===== src/rtl/iq_pkg.sv =====
// rtl/iq_pkg.sv - shared widths, entry record and wakeup tag compare for the issue queue
package iq_pkg;

  localparam int IQ_TAG_W    = 6;
  localparam int IQ_PAY_W    = 32;
  localparam int IQ_WB_PORTS = 2;

  // One issue-queue slot; index 0 of rdy/tag is source 1, index 1 is source 2.
  typedef struct packed {
    logic                     valid;
    logic [1:0]               rdy;
    logic [1:0][IQ_TAG_W-1:0] tag;
    logic [IQ_TAG_W-1:0]      dst;
    logic [IQ_PAY_W-1:0]      payload;
  } iq_entry_t;

  // True when any valid writeback port broadcasts the given tag.
  function automatic logic tag_match(
    input logic [IQ_WB_PORTS-1:0]          wb_valid,
    input logic [IQ_WB_PORTS*IQ_TAG_W-1:0] wb_tag,
    input logic [IQ_TAG_W-1:0]             tag
  );
    logic hit;
    hit = 1'b0;
    for (int k = 0; k < IQ_WB_PORTS; k++) begin
      if (wb_valid[k] && (wb_tag[k*IQ_TAG_W +: IQ_TAG_W] == tag)) begin
        hit = 1'b1;
      end
    end
    return hit;
  endfunction

endpackage


===== src/rtl/iq_entry.sv =====
// rtl/iq_entry.sv - one issue-queue slot with wakeup compare, write port and clear-on-grant
module iq_entry
  import iq_pkg::*;
(
  input  logic                          clk,
  input  logic                          rst_n,
  input  logic                          flush,
  input  logic                          wr_en,
  input  logic [1:0]                    wr_rdy,
  input  logic [1:0][IQ_TAG_W-1:0]      wr_tag,
  input  logic [IQ_TAG_W-1:0]           wr_dst,
  input  logic [IQ_PAY_W-1:0]           wr_payload,
  input  logic [IQ_WB_PORTS-1:0]        wb_valid,
  input  logic [IQ_WB_PORTS*IQ_TAG_W-1:0] wb_tag,
  input  logic                          grant,
  output logic                          valid,
  output logic                          req,
  output logic [IQ_TAG_W-1:0]           dst,
  output logic [IQ_PAY_W-1:0]           payload
);

  iq_entry_t  ent;
  logic [1:0] wr_hit;
  logic [1:0] wake_hit;
  logic       issue;

  // Broadcast compares: against incoming tags for the dispatch bypass, against
  // stored tags for ordinary wakeup.
  always_comb begin
    wr_hit   = '0;
    wake_hit = '0;
    for (int s = 0; s < 2; s++) begin
      wr_hit[s]   = tag_match(wb_valid, wb_tag, wr_tag[s]);
      wake_hit[s] = tag_match(wb_valid, wb_tag, ent.tag[s]);
    end
  end

  // Request depends on stored state only, so wb/dispatch never reach the select tree combinationally.
  assign req     = ent.valid & ent.rdy[0] & ent.rdy[1];
  assign issue   = grant & req;
  assign valid   = ent.valid;
  assign dst     = ent.dst;
  assign payload = ent.payload;

  // Slot state: flush beats everything, a write fills a free slot, otherwise wake up and free on grant.
  always_ff @(posedge clk or negedge rst_n) begin
    if (!rst_n) begin
      ent <= '0;
    end else if (flush) begin
      ent.valid <= 1'b0;
      ent.rdy   <= '0;
    end else if (wr_en) begin
      ent.valid   <= 1'b1;
      ent.rdy     <= wr_rdy | wr_hit;
      ent.tag     <= wr_tag;
      ent.dst     <= wr_dst;
      ent.payload <= wr_payload;
    end else if (ent.valid) begin
      if (issue) begin
        ent.valid <= 1'b0;
        ent.rdy   <= '0;
      end else begin
        ent.rdy <= ent.rdy | wake_hit;
      end
    end
  end

endmodule


===== src/rtl/issue_queue_wakeup.sv =====
// rtl/issue_queue_wakeup.sv - issue-queue entry array feeding the select tree, with registered issue port
module issue_queue_wakeup
  import iq_pkg::*;
#(
  parameter int DEPTH    = 8,           // one select quad per 4 entries; keep a multiple of 4
  parameter int TAG_W    = IQ_TAG_W,
  parameter int PAY_W    = IQ_PAY_W,
  parameter int WB_PORTS = IQ_WB_PORTS
) (
  input  logic                      clk_i,
  input  logic                      rst_n_i,
  input  logic                      flush_i,
  input  logic                      disp_valid_i,
  output logic                      disp_ready_o,
  input  logic [TAG_W-1:0]          disp_src1_tag_i,
  input  logic                      disp_src1_rdy_i,
  input  logic [TAG_W-1:0]          disp_src2_tag_i,
  input  logic                      disp_src2_rdy_i,
  input  logic [TAG_W-1:0]          disp_dst_tag_i,
  input  logic [PAY_W-1:0]          disp_payload_i,
  input  logic [WB_PORTS-1:0]       wb_valid_i,
  input  logic [WB_PORTS*TAG_W-1:0] wb_tag_i,
  output logic [DEPTH-1:0]          req_o,
  input  logic [DEPTH-1:0]          grant_i,
  output logic                      issue_valid_o,
  output logic [TAG_W-1:0]          issue_dst_tag_o,
  output logic [PAY_W-1:0]          issue_payload_o
);

  logic [DEPTH-1:0] valid;
  logic [DEPTH-1:0] alloc;
  logic [DEPTH-1:0] grant_eff;
  logic             disp_fire;
  logic             any_grant;
  logic [TAG_W-1:0] ent_dst     [DEPTH];
  logic [PAY_W-1:0] ent_payload [DEPTH];
  logic [TAG_W-1:0] sel_dst;
  logic [PAY_W-1:0] sel_payload;

  // Ready reflects current occupancy only; a slot freed by this cycle's grant counts from next cycle.
  assign disp_ready_o = |(~valid);
  assign disp_fire    = disp_valid_i & disp_ready_o & ~flush_i;

  // Lowest-index free slot receives the dispatched instruction.
  always_comb begin
    logic found;
    alloc = '0;
    found = 1'b0;
    for (int i = 0; i < DEPTH; i++) begin
      if (!valid[i] && !found) begin
        alloc[i] = 1'b1;
        found    = 1'b1;
      end
    end
  end

  // Grants to idle slots are dropped here so they neither free a slot nor produce an issue.
  assign grant_eff = grant_i & req_o;
  assign any_grant = |grant_eff;

  for (genvar i = 0; i < DEPTH; i++) begin : g_entry
    iq_entry u_entry (
      .clk        (clk_i),
      .rst_n      (rst_n_i),
      .flush      (flush_i),
      .wr_en      (disp_fire & alloc[i]),
      .wr_rdy     ({disp_src2_rdy_i, disp_src1_rdy_i}),
      .wr_tag     ({disp_src2_tag_i, disp_src1_tag_i}),
      .wr_dst     (disp_dst_tag_i),
      .wr_payload (disp_payload_i),
      .wb_valid   (wb_valid_i),
      .wb_tag     (wb_tag_i),
      .grant      (grant_i[i]),
      .valid      (valid[i]),
      .req        (req_o[i]),
      .dst        (ent_dst[i]),
      .payload    (ent_payload[i])
    );
  end

  // AND-OR mux keyed by the one-hot grant picks the issuing slot's destination and payload.
  always_comb begin
    sel_dst     = '0;
    sel_payload = '0;
    for (int i = 0; i < DEPTH; i++) begin
      if (grant_eff[i]) begin
        sel_dst     = sel_dst | ent_dst[i];
        sel_payload = sel_payload | ent_payload[i];
      end
    end
  end

  // Issue registers: valid pulses once per grant; tag and payload hold between issues.
  always_ff @(posedge clk_i or negedge rst_n_i) begin
    if (!rst_n_i) begin
      issue_valid_o   <= 1'b0;
      issue_dst_tag_o <= '0;
      issue_payload_o <= '0;
    end else if (flush_i) begin
      issue_valid_o <= 1'b0;
    end else begin
      issue_valid_o <= any_grant;
      if (any_grant) begin
        issue_dst_tag_o <= sel_dst;
        issue_payload_o <= sel_payload;
      end
    end
  end

  // A well-formed select tree never grants more than one slot per cycle.
  assert property (@(posedge clk_i) disable iff (!rst_n_i) $onehot0(grant_i));

endmodule


===== config.mk =====
export PLATFORM = asap7
export DESIGN_NAME = issue_queue_wakeup
export DESIGN_NICKNAME = d
export VERILOG_FILES = /design/src/rtl/iq_pkg.sv /design/src/rtl/iq_entry.sv /design/src/rtl/issue_queue_wakeup.sv
export SDC_FILE = /design/constraint.sdc
export NUM_CORES = 1
export LEC_CHECK = 0
export BUFFER_PORTS_ARGS = -buffer_cell BUFx2_ASAP7_75t_R
export CAP_MARGIN = 5
export CORE_MARGIN = 2
export CORE_UTILIZATION = 35
export CORNER = BC
export CTS_CLUSTER_SIZE = 16
export DETAILED_ROUTE_END_ITERATION = 12
export SKIP_LAST_GASP = 1
export SLEW_MARGIN = 10
export SYNTH_ARGS = -nofsm -noshare
export SYNTH_HDL_FRONTEND = slang
export SYNTH_HIERARCHICAL = 1
export SYNTH_MINIMUM_KEEP_SIZE = 0
export SYNTH_SLANG_ARGS = --single-unit

===== constraint.sdc =====
# times in ps, capacitances in fF
create_clock -name clk_i -period 360 [get_ports clk_i]
set_input_delay 18 -clock clk_i [delete_from_list [all_inputs] [get_ports clk_i]]
set_output_delay 18 -clock clk_i [all_outputs]
set_load 0.5 [all_outputs]

======== Word level (Yosys, flattened, before mapping) ========
Cells that the tools add are included.
word-level totals
  register bits ........................... 463
  bits in latches ......................... 0
  bits in writable memories ............... 0
  bits in read-only memories .............. 0
  input port bits ......................... 78
  output and inout bits ................... 48
  word-level logic and storage cells ...... 329
  memories kept ........................... 0
cells by class
  add/sub/neg operators ................... 0
  multiply operators ...................... 0
  div/mod/pow operators ................... 0
  order comparisons ....................... 0
  eq/ne operators ......................... 36
  shifts and indexed selects .............. 0
  mux-type cells .......................... 107
  bitwise gates (word level) .............. 60
  reductions and logical operators ........ 75
operators by type and width
  kind                 count
  two-way mux 32 bit   8
  OR 32 bit            7
  equality test 6 bit  36
  two-way mux 3 bit    24
  two-way mux 1 bit    59
  two-way mux 6 bit    8
  logical AND 1 bit    43
  OR 6 bit             7
  bitwise AND 1 bit    34
  nonzero test 3 bit   8
  OR 2 bit             9
  AND reduction 2 bit  9
  two-way mux 2 bit    8
  OR reduction 8 bit   2
  logical NOT 1 bit    13
  bitwise AND 8 bit    1
  inverter 8 bit       1
  inverter 1 bit       1

======== Depth between registers and ports, before layout ========
Gate-level depths: netlist (run 1).
  word-level depth ........................ 24
  mapped depth ............................ 9
  gate-level depth less buffers ........... 8

======== By module ========
Netlist (run 1), hierarchy kept.
modules (own cells, without submodules)
  module              times used  cells an instance  area each (sq um)  sequential area each (sq um)
  iq_entry            8           333                45.519             20.091
  issue_queue_wakeup  1           435                52.692             14.784

======== Least setup slack after synthesis (run 1) ========
Ideal clock, no wire load.
  path type ............................... flip-flop to flip-flop
  start point ............................. register g_entry[0].u_entry/valid (netlist name)
  end point ............................... register g_entry[7].u_entry/dst[0] (netlist name)
  setup time .............................. 14.8 ps
  arrival time ............................ 244.6 ps
  required time ........................... 345.2 ps
  setup slack ............................. 100.7 ps
  cell stages (with the launch flop) ...... 10
  buffers on the path ..................... 3
  period minus slack after synthesis ...... 259.3 ps
  cells stage by stage .................... DFFASRHQNx1 -> INVx1 -> AND4x1 -> AND3x1 -> AND5x1 -> BUFx2 -> BUFx2 -> BUFx2 -> AND3x1 -> AO21x1
between the ends
  cells in the longest elaborated chain, start to end .. 22
  elaborated cells between the ends (all ways) .. 27
  those cells by class .................... mux (8); bitwise (4); reduce/logical (15)
ends and longest elaborated chain
  item                                                           line                      text
  two-way mux 1 bit / logical AND 1 bit (equally long branches)  issue_queue_wakeup.sv:50  if (!valid[i] && !found) begin
  two-way mux 1 bit                                              issue_queue_wakeup.sv:50
  logical NOT 1 bit                                              issue_queue_wakeup.sv:50
  logical AND 1 bit                                              issue_queue_wakeup.sv:50
  two-way mux 1 bit                                              issue_queue_wakeup.sv:50
  logical NOT 1 bit                                              issue_queue_wakeup.sv:50
  logical AND 1 bit                                              issue_queue_wakeup.sv:50
  two-way mux 1 bit                                              issue_queue_wakeup.sv:50
  [... 6 more ...]                                               -
  logical NOT 1 bit                                              issue_queue_wakeup.sv:50
  logical AND 1 bit                                              issue_queue_wakeup.sv:50
  two-way mux 1 bit                                              issue_queue_wakeup.sv:50
  logical NOT 1 bit                                              issue_queue_wakeup.sv:50
  logical AND 1 bit                                              issue_queue_wakeup.sv:50
  two-way mux 1 bit                                              issue_queue_wakeup.sv:50
  bitwise AND 1 bit (*)                                          issue_queue_wakeup.sv:66  .wr_en (disp_fire & alloc[i]),
  AND reduction 2 bit (no line) (*)                              -
Mark *: on every way between the ends. The rest lies on a longest branch, timed or not.
A chain may end at the register's enable or synchronous reset.

======== Final worst setup path (run 1) ========
  start point ............................. register g_entry[0].u_entry/valid (netlist name)
  end point ............................... register g_entry[4].u_entry/payload[5] (netlist name)
between the ends
  cells in the longest elaborated chain, start to end .. 13
  elaborated cells between the ends (all ways) .. 18
  those cells by class .................... mux (5); bitwise (4); reduce/logical (9)
ends and longest elaborated chain
  item                                                           line
  two-way mux 1 bit / logical AND 1 bit (equally long branches)  issue_queue_wakeup.sv:50
  two-way mux 1 bit                                              issue_queue_wakeup.sv:50
  logical NOT 1 bit                                              issue_queue_wakeup.sv:50
  logical AND 1 bit                                              issue_queue_wakeup.sv:50
  two-way mux 1 bit                                              issue_queue_wakeup.sv:50
  logical NOT 1 bit                                              issue_queue_wakeup.sv:50
  logical AND 1 bit                                              issue_queue_wakeup.sv:50
  two-way mux 1 bit                                              issue_queue_wakeup.sv:50
  logical NOT 1 bit                                              issue_queue_wakeup.sv:50
  logical AND 1 bit                                              issue_queue_wakeup.sv:50
  two-way mux 1 bit                                              issue_queue_wakeup.sv:50
  bitwise AND 1 bit (*)                                          issue_queue_wakeup.sv:66
  AND reduction 2 bit (no line) (*)                              -
Marks and branches as above.

==> summary.txt, run 1 <==
STA
  – Setup violators final: 0
  – Max_slew headroom: 0.3990
  – Setup TNS: 0 ps
  – Hold slack: 3.372 ps
  – Unrepaired setup endpoints after global routing: no
  – Fmax: 3284 MHz
  – Clock skew: 7.872 ps
  – Final slew viol count: 0
  – Tmin final: 304.5 ps
  – Final Hold Fails: 0
  – Final period util: 0.8460
  – Worst-Margin Slew: 192.3 ps

Power and ir drop
  – Pwr/cell area: 8742 nW/um^2
  – Switching Fraction: 0.3165
  – Clock share of power: 0.402
  – Peak VDD IR: 0.003799 V
  – Seq pwr share: 0.383
  – Switch Pwr: 1247 uW
  – Internal power: 2693 uW
  – Combinational power share: 0.215
  – Pleak: 0.2585 uW

Detailed routing
  – Number of remaining DRC errors: 0
  – Drt initial violations: 895
  – DR pass1 iterations: 5
  – Via count: 31,400
  – Routed wire length: 12,230 um
  – Vias per Instance: 8.267
  – WL M2: 4546 um
  – DR WL M3: 5676 um
  – Detail Route Antenna Nets: 0
  – Routed length on M4: 1686 um
  – Post-DR wirelength/cell: 3.219 um

CTS
  – Clk sink count: 463
  – Root Driver: BUFx8
  – CTS tree: done
  – H-tree lvl count: 2
  – Clock latency on the worst-skew pair: 75 ps
  – CTS Buf Count: 34
  – Clock-pin slew on the worst setup and hold paths: 13 ps
  – Clk buf depth: 3
  – Gates resized, CTS repair: 0
  – Postcts setup bufs: 0

Yosys
  – Synth cell types: 28
  – Seq/Total Area, Yosys: 0.4211
  – Post-Syn Area per Cell: 0.1345 um^2
  – Synth warn: 40
  – Mapped Area: 416.8 um^2
  – FF+latch count, synth: 463
  – Cells after Synth: 3,099

Die
  – I/O pin count: 126
  – Initial Utilization: 0.3528
  – Die W: 38.51 um
  – Vert. Die Dim: 38.51 um
  – Die area: 1483 um^2
  – Core area: 1181 um^2
  – Row count: 127

Global route
  – Largest net degree at the start of global routing: 64
  – Number of global-route vias before repair: 26,480
  – M3 usage: 0.1850
  – Busiest grt layer: M2
  – Grt total ovfl: 0
  – Total GRT Usage: 0.09543
  – First-pass GRT wire length: 17,350 um
  – GR Util M4: 0.02732
  – M2 Track Usage GR: 0.2379

Placed design
  – Final RePlAce weighted congestion: 0.5692
  – Post-DP HPWL: 7034 um
  – IO buf count: 125

Critical path
  – CP endpoint kind: register
  – Critical path class: register to register
  – CP arrival: 360 ps
  – Worst Setup Start Kind: register
  – CP max FO: 20
  – CP Data Required Time: 415 ps

Layout
  – Fin util: 0.3816
  – Storage cell area: 175.5 um^2
  – Layout area overhead: 8.146%
  – Antenna Cells: 0
  – Commonest cells after routing, fill and taps aside: DFFASRHQNx1 (463), TIEHIx1 (463), AO21x1 (454)
  – Fill cells: 5,722
  – Share of cells above drive strength 1: 0.2362
  – Nets: 3,556
  – Multi-input gate area: 187.8 um^2

Status
  – Status: finished, final reports clean

Min path
  – Path category of the worst min-delay check: input port to asynchronous set/reset pin

Job
  – Max-Cap Viols: 0
## final cells by class
class | count | area share
Clock inverter | 2 | 0.001682
Multi-Input combinational cell | 1737 | 0.4165
Tie cell | 463 | 0.04492
Sequential cell | 463 | 0.3893
Clock buffer | 36 | 0.02345
Inverter | 418 | 0.04082
Tap cell | 318 | 0.02057
Timing Repair Buffer | 361 | 0.06271
## metal layers
layer  vias to the layer above  share of wire
M1                       10450              -
M2                       17980           0.37
M3                        2738           0.46
M4                         222           0.14
M5                           4          0.025
M6                           0         0.0011
M7                           -              0
## timing repair
| item | 4_1_cts | 5_1_grt |
|---|---|---|
| hold buffers | 172 | 1 |
| endpoints found under the hold margin | 466 | 1 |
| endpoints found under the setup margin | 0 | 0 |
## Yosys cell counts (all sizes together)
cell	instances	area, um^2
OR5	1	0.1166
AO32	152	17.73
OR2	8	0.6998
AOI22	8	1.166
OR3	24	2.100
NOR2	104	9.098
AND4	123	12.55
OA222	8	1.400
AND2	16	1.458
AO21	454	39.72
AND3	316	27.64
BUF	472	34.77
AO22	3	0.3937
OA21	46	4.695
TIEHI	9	0.3937
DFFASRHQN	463	175.5
NAND2	33	2.945
OR4	62	6.328
XNOR2	184	29.98
AND5	11	1.283
OA211	24	2.799
INV	418	18.40
XOR2	160	25.66
## flip-flops by register name (all words and copies together), names as in the netlist
signal / flops
issue_valid_o: 1
issue_dst_tag_o: 6
issue_payload_o: 32
g_entry.u_entry/dst: 48
g_entry.u_entry/valid: 8
g_entry.u_entry/ent: 112
g_entry.u_entry/payload: 256
## power groups by stage
stage / Combinational [uW] / Sequential [uW] / Clock (uW)
4_1_cts: 838 / 1510 / 1580
2_1_floorplan: 654 / 1530 / 0
3_5_place_dp: 801 / 1540 / 0
6_report: 848 / 1510 / 1580
5_1_grt: 879 / 1510 / 1640
3_3_place_gp: 796 / 1540 / 0
## path summary, 6_finish.rpt
kind | startpoint | end | slack [ps] | depth (start not counted)
min reg2reg | g_entry[7].u_entry/payload[12] | g_entry[7].u_entry/payload[12] | 48 | 2
max | g_entry[0].u_entry/valid | g_entry[4].u_entry/payload[5] | 55 | 7
max in group asynchronous | rst_n_i | g_entry[2].u_entry/payload[21] | 275 | 6
min | rst_n_i | g_entry[3].u_entry/payload[25] | 3 | 5
min in group clk_i | disp_src1_tag_i[2] | g_entry[3].u_entry/ent[40] | 5 | 3
max reg2reg | g_entry[0].u_entry/valid | g_entry[4].u_entry/payload[5] | 55 | 7
## critical path: stages, from the launching register on
cell	delay, ps
DFFASRHQNx1	51
INVx1	19
AND4x1	20
AND3x1	19
AND2x2	36
NAND2x1	79
BUFx6f	35
AO21x1	18
## stage by stage
| stage | setup slack [ps] | cells | instance area, um^2 | total power (uW) |
|---|---|---|---|---|
| finish | 55.45 | 3798 | 450.8 | 3941 |
| global route | 50.66 | 3798 | 450.8 | 4032 |
| CTS | 65.87 | 3797 | 450.7 | 3929 |
| detailed placement | 68.00 | 3587 | 426.9 | 2338 |
| global placement | 79.46 | 3587 | 426.9 | 2333 |
| floorplan | 100.7 | 3553 | 436.7 | 2184 |
## cell families after synthesis
group           synth area share
compound gates            0.1629
xor+xnor                  0.1335
buf+inv                   0.1276
flops                     0.4211
other cells            0.0009444
simple gates              0.1541
(Power assumes the default switching activity.)
==> run 2: changes to the inputs <==
==> constraint.sdc (replaced) <==
# times in ps, capacitances in fF
create_clock -name clk_i -period 260 [get_ports clk_i]
set_input_delay 13 -clock clk_i [delete_from_list [all_inputs] [get_ports clk_i]]
set_output_delay 13 -clock clk_i [all_outputs]
set_load 0.5 [all_outputs]
==> run 2 against run 1 <==
  * Flip-flop and latch count stayed put
  * First-iteration DRC count is 14% higher
  * Critical endpoint is now issue_payload_o[13]
  * Utilization is 1.1 points higher
  * Combinational power is 43% higher
  * Hold slack worse by 0.41 ps
==> summary.txt, run 2 (synthesized netlist as in run 1, its figures left out) <==
Status
  – Status: finished, final reports clean

STA
  – Final Hold Fails: 0
  – Setup TNS: 0 ps
  – Setup violators final: 0
  – Max_slew headroom: 0.1634
  – Final period util: 0.9711
  – Final slew viol count: 0
  – Min setup slack post-route: 7.508 ps
  – Worst-Margin Slew: 267.7 ps
  – Clock skew: 8.314 ps
  – Unrepaired setup endpoints after global routing: no
  – Fmax: 3961 MHz
  – Tmin final: 252.5 ps

Critical path
  – CP endpoint kind: register
  – CP Data Required Time: 316 ps
  – Worst Setup Start Kind: register
  – CP max FO: 39
  – Critical path class: register to register
  – Register-to-register setup slack: 8 ps
  – CP arrival: 308 ps

Die
  – Row count: 127
  – Core area: 1181 um^2
  – I/O pin count: 126
  – Die area: 1483 um^2
  – Vert. Die Dim: 38.51 um
  – Initial Utilization: 0.3528
  – Die W: 38.51 um

CTS
  – CTS tree: done
  – Root Driver: BUFx8
  – Clk buf depth: 3
  – Clock latency on the worst-skew pair: 75 ps
  – CTS Buf Count: 34
  – H-tree lvl count: 2
  – Postcts setup bufs: 0
  – Clk sink count: 463
  – Clock-pin slew on the worst setup and hold paths: 11 ps

Global route
  – Grt total ovfl: 0
  – Largest net degree at the start of global routing: 64
  – First-pass GRT wire length: 17,580 um
  – Number of global-route vias before repair: 27,300
  – Total GRT Usage: 0.09602

Layout
  – Layout area overhead: 11.25%
  – Largest register FFs: 256
  – Nets: 3,678
  – Antenna Cells: 0
  – Fill cells: 5,660
  – Share of cells above drive strength 1: 0.2621
  – Commonest cells after routing, fill and taps aside: DFFASRHQNx1 (463), TIEHIx1 (463), AO21x1 (454)
  – Top flop regs: g_entry.u_entry/payload x256, g_entry.u_entry/ent x112, g_entry.u_entry/dst x48
  – Top reg by flops: g_entry.u_entry/payload

Placed design
  – Dpl ws: 21.08 ps
  – Post-DP HPWL: 7670 um
  – Final RePlAce weighted congestion: 0.5754
  – IO buf count: 125

Detailed routing
  – Number of remaining DRC errors: 0
  – DR pass1 iterations: 4
  – Routed length on M4: 1692 um
  – DR WL M3: 5900 um
  – Post-DR wirelength/cell: 3.138 um
  – WL M2: 4423 um
  – Vias per Instance: 8.132
  – Via count: 31,880
  – Drt initial violations: 1,021
  – Detail Route Antenna Nets: 0
  – Routed wire length: 12,300 um

Power and ir drop
  – Pwr/cell area: 11,830 nW/um^2
  – Peak VDD IR: 0.004945 V
  – Pleak: 0.2719 uW

Min path
  – Path category of the worst min-delay check: input port to asynchronous set/reset pin

Job
  – Max-Cap Viols: 0
==> run 2: cell types whose count changed in the layout (fill, tap and decap cells not counted), sizes merged <==
cell	change
BUF	+122
==> run 2: routing by layer <==
metal | vias to the layer above | track usage | share of wire
M5 | 2 | 0.01493 | 0.023
M7 | - | 0 | 0
M1 | 10690 | - | -
M4 | 234 | 0.02740 | 0.14
M3 | 2757 | 0.1940 | 0.48
M2 | 18200 | 0.2314 | 0.36
M6 | 0 | 0 | 0
==> run 2: cell type report <==
class / count / area [um^2] / area share
Multi-Input combinational cell: 1737 / 187.8 / 0.4049
Sequential cell: 463 / 175.5 / 0.3785
Timing Repair Buffer: 483 / 41.19 / 0.08882
Tie cell: 463 / 20.25 / 0.04367
Inverter: 418 / 18.40 / 0.03968
Clock buffer: 36 / 10.57 / 0.02280
Tap cell: 318 / 9.273 / 0.02000
Clock inverter: 2 / 0.7582 / 0.001635
==> run 2: worst max-delay path, cell delays in order, from the launching register on <==
cell and delay [ps]:
DFFASRHQNx1 43, BUFx3 17, OR3x1 14, INVx1 10, AO22x1 19, OR5x1 43
NAND2x2 14, BUFx6f 23, OA21x2 28
==> run 2: power breakdown <==
part           switching (uW)  total (uW)  internal, uW
registers                98.4        2090          1990
logic                     605        1210           604
clock network            1030        2190          1160
total                    1730        5490          3760
==> run 2: path summary, 6_finish.rpt <==
check                                     startpoint                        endpoint  cells after the start
setup / recovery            g_entry[3].u_entry/valid             issue_payload_o[13]                      8
hold / removal                               rst_n_i      g_entry[5].u_entry/ent[45]                      5
setup reg to reg            g_entry[3].u_entry/valid             issue_payload_o[13]                      8
hold reg to reg            g_entry[4].u_entry/dst[0]       g_entry[4].u_entry/dst[0]                      2
max in group asynchronous                    rst_n_i  g_entry[7].u_entry/payload[25]                      6
min in group clk_i                   disp_src1_rdy_i      g_entry[4].u_entry/ent[50]                      4
==> run 2: metrics by stage <==
step	utilization	instances	hold WS [ps]	power (uW)	instance area, um^2
after floorplan	-	3553	-3.904	3024	436.7
after global placement	0.3699	3671	28.21	3258	436.9
after detailed placement	0.3699	3671	27.85	3263	436.9
after CTS	0.3925	3920	0.04560	5470	463.7
after global routing	0.3925	3920	1.690	5612	463.7
final	0.3925	3920	2.962	5485	463.7
==> run 2: repair_timing <==
item                                    in CTS  in global routing
endpoints found under the hold margin      572                  0
hold buffers                               211                  0
endpoints found under the setup margin       1                  1
resized for setup                            2                  2
==> run 3: changes to the inputs <==
--- a/config.mk
+++ b/config.mk
@@ -12,10 +12,9 @@
 export CORNER = BC
 export CTS_CLUSTER_SIZE = 16
 export DETAILED_ROUTE_END_ITERATION = 12
+export HOLD_SLACK_MARGIN = 10.0
 export SKIP_LAST_GASP = 1
 export SLEW_MARGIN = 10
 export SYNTH_ARGS = -nofsm -noshare
 export SYNTH_HDL_FRONTEND = slang
-export SYNTH_HIERARCHICAL = 1
-export SYNTH_MINIMUM_KEEP_SIZE = 0
 export SYNTH_SLANG_ARGS = --single-unit
==> run 3 against run 2 <==
  * The run now ends with negative setup slack unresolved
  * Non-clock buffer count increased by 60
  * Count of clock-buffer cells in the layout unchanged
  * Design area decreased by 8.3%
  * Die area decreased by 13%
  * Clock skew decreased by 1.3 ps
  * Global-route usage about the same
  * Power increased by 13%
  * Sequential share of layout area increased by 3.4 points
  * Largest cell class is now flip-flops and latches
==> summary.txt, run 3 <==
STA
  – Fmax: 3802 MHz
  – Hold slack: 13.83 ps
  – Final period util: 1.012
  – Max_slew headroom: 0.2852
  – Setup violators final: 1
  – Tmin final: 263.1 ps
  – Clock skew: 6.966 ps
  – Final slew viol count: 0
  – Final Hold Fails: 0
  – Unrepaired setup endpoints after global routing: no
  – Worst-Margin Slew: 228.7 ps
  – Min setup slack post-route: -3.054 ps

CTS
  – Clock-pin slew on the worst setup and hold paths: 11 ps
  – CTS Buf Count: 34
  – Clock latency on the worst-skew pair: 73 ps
  – CTS tree: done
  – Clk sink count: 463
  – Clk buf depth: 3
  – H-tree lvl count: 2
  – Root Driver: BUFx8

Layout
  – Nets: 3,154
  – Share of cells above drive strength 1: 0.3749
  – Top reg by flops: g_entry.u_entry.payload
  – Largest register FFs: 256
  – Layout area overhead: 19.38%
  – Fill cells: 4,741
  – Antenna Cells: 0
  – Commonest cells after routing, fill and taps aside: DFFASRHQNx1 (463), TIEHIx1 (463), BUFx2 (432)
  – Top flop regs: g_entry.u_entry.payload x256, g_entry.u_entry.ent x112, g_entry.u_entry.dst x48

Global route
  – Grt total ovfl: 0
  – Largest net degree at the start of global routing: 57
  – First-pass GRT wire length: 15,330 um
  – Number of global-route vias before repair: 24,330
  – Total GRT Usage: 0.09608

Placed design
  – Final RePlAce weighted congestion: 0.5767
  – IO buf count: 125
  – Post-DP HPWL: 6605 um
  – Dpl ws: 17.75 ps

Detailed routing
  – Post-DR wirelength/cell: 3.147 um
  – Number of remaining DRC errors: 0
  – Drt initial violations: 913
  – Detail Route Antenna Nets: 0
  – Routed wire length: 10,610 um
  – Vias per Instance: 8.071
  – Via count: 27,210
  – DR pass1 iterations: 4

Critical path
  – Crit-path max cell delay: 47 ps
  – Critical path class: register to register
  – Worst Setup Start Kind: register
  – CP endpoint kind: register
  – CP arrival: 318 ps
  – Critical-path top delay cell: DFFASRHQNx1
  – Worst-path cell chain: OR4x1 > OR3x1 > OR4x2 > BUFx24 > NAND2x1 > OA21x2 > BUFx2
  – CP Data Required Time: 315 ps
  – CP max FO: 40

Die
  – Die W: 35.90 um
  – Vert. Die Dim: 35.90 um
  – Core area: 1005 um^2
  – I/O pin count: 126
  – Initial Utilization: 0.3544
  – Die area: 1289 um^2
  – Row count: 117

Power and ir drop
  – Pleak: 0.2522 uW
  – Pwr/cell area: 14,570 nW/um^2
  – Peak VDD IR: 0.007782 V

Yosys
  – FF+latch count, synth: 463
  – Seq/Total Area, Yosys: 0.4929
  – Cell taking the most area after synthesis: DFFASRHQNx1
  – Mapped Area: 356.1 um^2
  – Share of the synthesized area in the top cell type: 0.4929
  – Synth warn: 1
  – Cells after Synth: 2,244
  – Post-Syn Area per Cell: 0.1587 um^2
  – Synth cell count leaders: DFFASRHQNx1 (463), AO21x1 (252), NOR2x1 (248), BUFx2 (193), XOR2x2 (185)
  – Post-synth ARST share: 1.000
  – Area contributors post-synth: DFFASRHQNx1 (49%), XOR2x2 (8.3%), AO21x1 (6.2%), NOR2x1 (6.1%), OA21x2 (5.0%)
  – Most common cell in the synthesized netlist: DFFASRHQNx1
  – Synth cell types: 36
  – Synth Flop Type: DFFASRHQNx1

Status
  – Failing checks: negative setup slack
  – Status: finished with violations

Job
  – Max-Cap Viols: 0

Min path
  – Path category of the worst min-delay check: input port to register
run 3: cell types whose count changed after synthesis, moves of 70 or more:
cell | previous run | this run
OA33x2 | 0 | 114
NOR2x1 | 104 | 248
NAND2x1 | 32 | 170
AO21x1 | 454 | 252
INVx1 | 410 | 82
XNOR2x2 | 152 | 24
AO32x1 | 152 | 8
AND3x1 | 316 | 33
BUFx2 | 467 | 193
AND4x1 | 123 | 53
OA21x2 | 46 | 175
run 3: metal layers:
metal  up-vias  global-route usage  wire length, um
M5           0             0.01593              301
M3        2231              0.2035             5261
M7           -                   0                0
M1        9067                   -                -
M6           0                   0                0
M4         253             0.02146             1277
M2       15660              0.2256             3768
run 3: critical path, delay by kind of cell (launching register included):
kind | cells | cell delay, ps
and+or+nand+nor | 4 | 123
DFF | 1 | 47
buffers and inverters | 2 | 38
AOI/OAI and AO/OA | 1 | 17
run 3: timing repair:
item                                    in CTS  in global routing
setup buffers                                0                  1
resized for setup                            0                  1
hold endpoints to repair                   718                  0
hold buffers                               307                  0
endpoints found under the setup margin       0                  4
run 3: power by group:
part / internal (uW) / switching, uW
Combinational: 651 / 530
Sequential: 2620 / 219
Clock: 1160 / 1010
Total: 4430 / 1760
run 3: cell families (layout without fill, tap and decap cells):
group / count (synthesis) / after routing / synth area share
AO/OA/AOI/OAI: 653 / 653 / 0.1979
other: 1 / 463 / 0.0001228
AND/OR/NAND/NOR: 625 / 625 / 0.1597
XOR/XNOR: 209 / 209 / 0.09413
flip-flops: 463 / 463 / 0.4929
buffers and inverters: 293 / 665 / 0.05523
run 3: final cells by class:
cell class | count | area [um^2] | share of cell area
multi-input cells | 1487 | 161.1 | 0.3789
inverters | 84 | 3.732 | 0.008780
clock inverters | 2 | 0.7582 | 0.001783
well taps | 293 | 8.544 | 0.02010
repair buffers | 543 | 44.66 | 0.1051
tie cells | 463 | 20.25 | 0.04764
flip-flops and latches | 463 | 175.5 | 0.4129
clock buffers | 36 | 10.57 | 0.02487
run 3: through the flow:
| step | total power, uW | TNS [ps] | cells | instance area, um^2 | util |
|---|---|---|---|---|---|
| floorplan | 3679 | 0 | 2706 | 376.3 | - |
| detailed placement | 3941 | 0 | 3025 | 391.3 | 0.3894 |
| global route | 6339 | 0 | 3371 | 425.1 | 0.4231 |
| global placement | 3927 | 0 | 3025 | 391.3 | 0.3894 |
| CTS | 6191 | 0 | 3370 | 425.0 | 0.4230 |
| finish | 6193 | -3.054 | 3371 | 425.1 | 0.4231 |
run 3: path summary, 6_finish.rpt:
kind / start / endpoint / slack, ps / cells past startpoint
setup reg to reg: g_entry[1].u_entry.valid / g_entry[6].u_entry.payload[19] / -3 / 7
setup / recovery: g_entry[1].u_entry.valid / g_entry[6].u_entry.payload[19] / -3 / 7
max in group asynchronous: rst_n_i / g_entry[3].u_entry.payload[15] / 114 / 7
hold reg to reg: issue_payload_o[4] / issue_payload_o[4] / 40 / 1
hold / removal: disp_src2_tag_i[5] / g_entry[2].u_entry.ent[49] / 14 / 5
min in group asynchronous: rst_n_i / g_entry[6].u_entry.ent[39] / 15 / 6
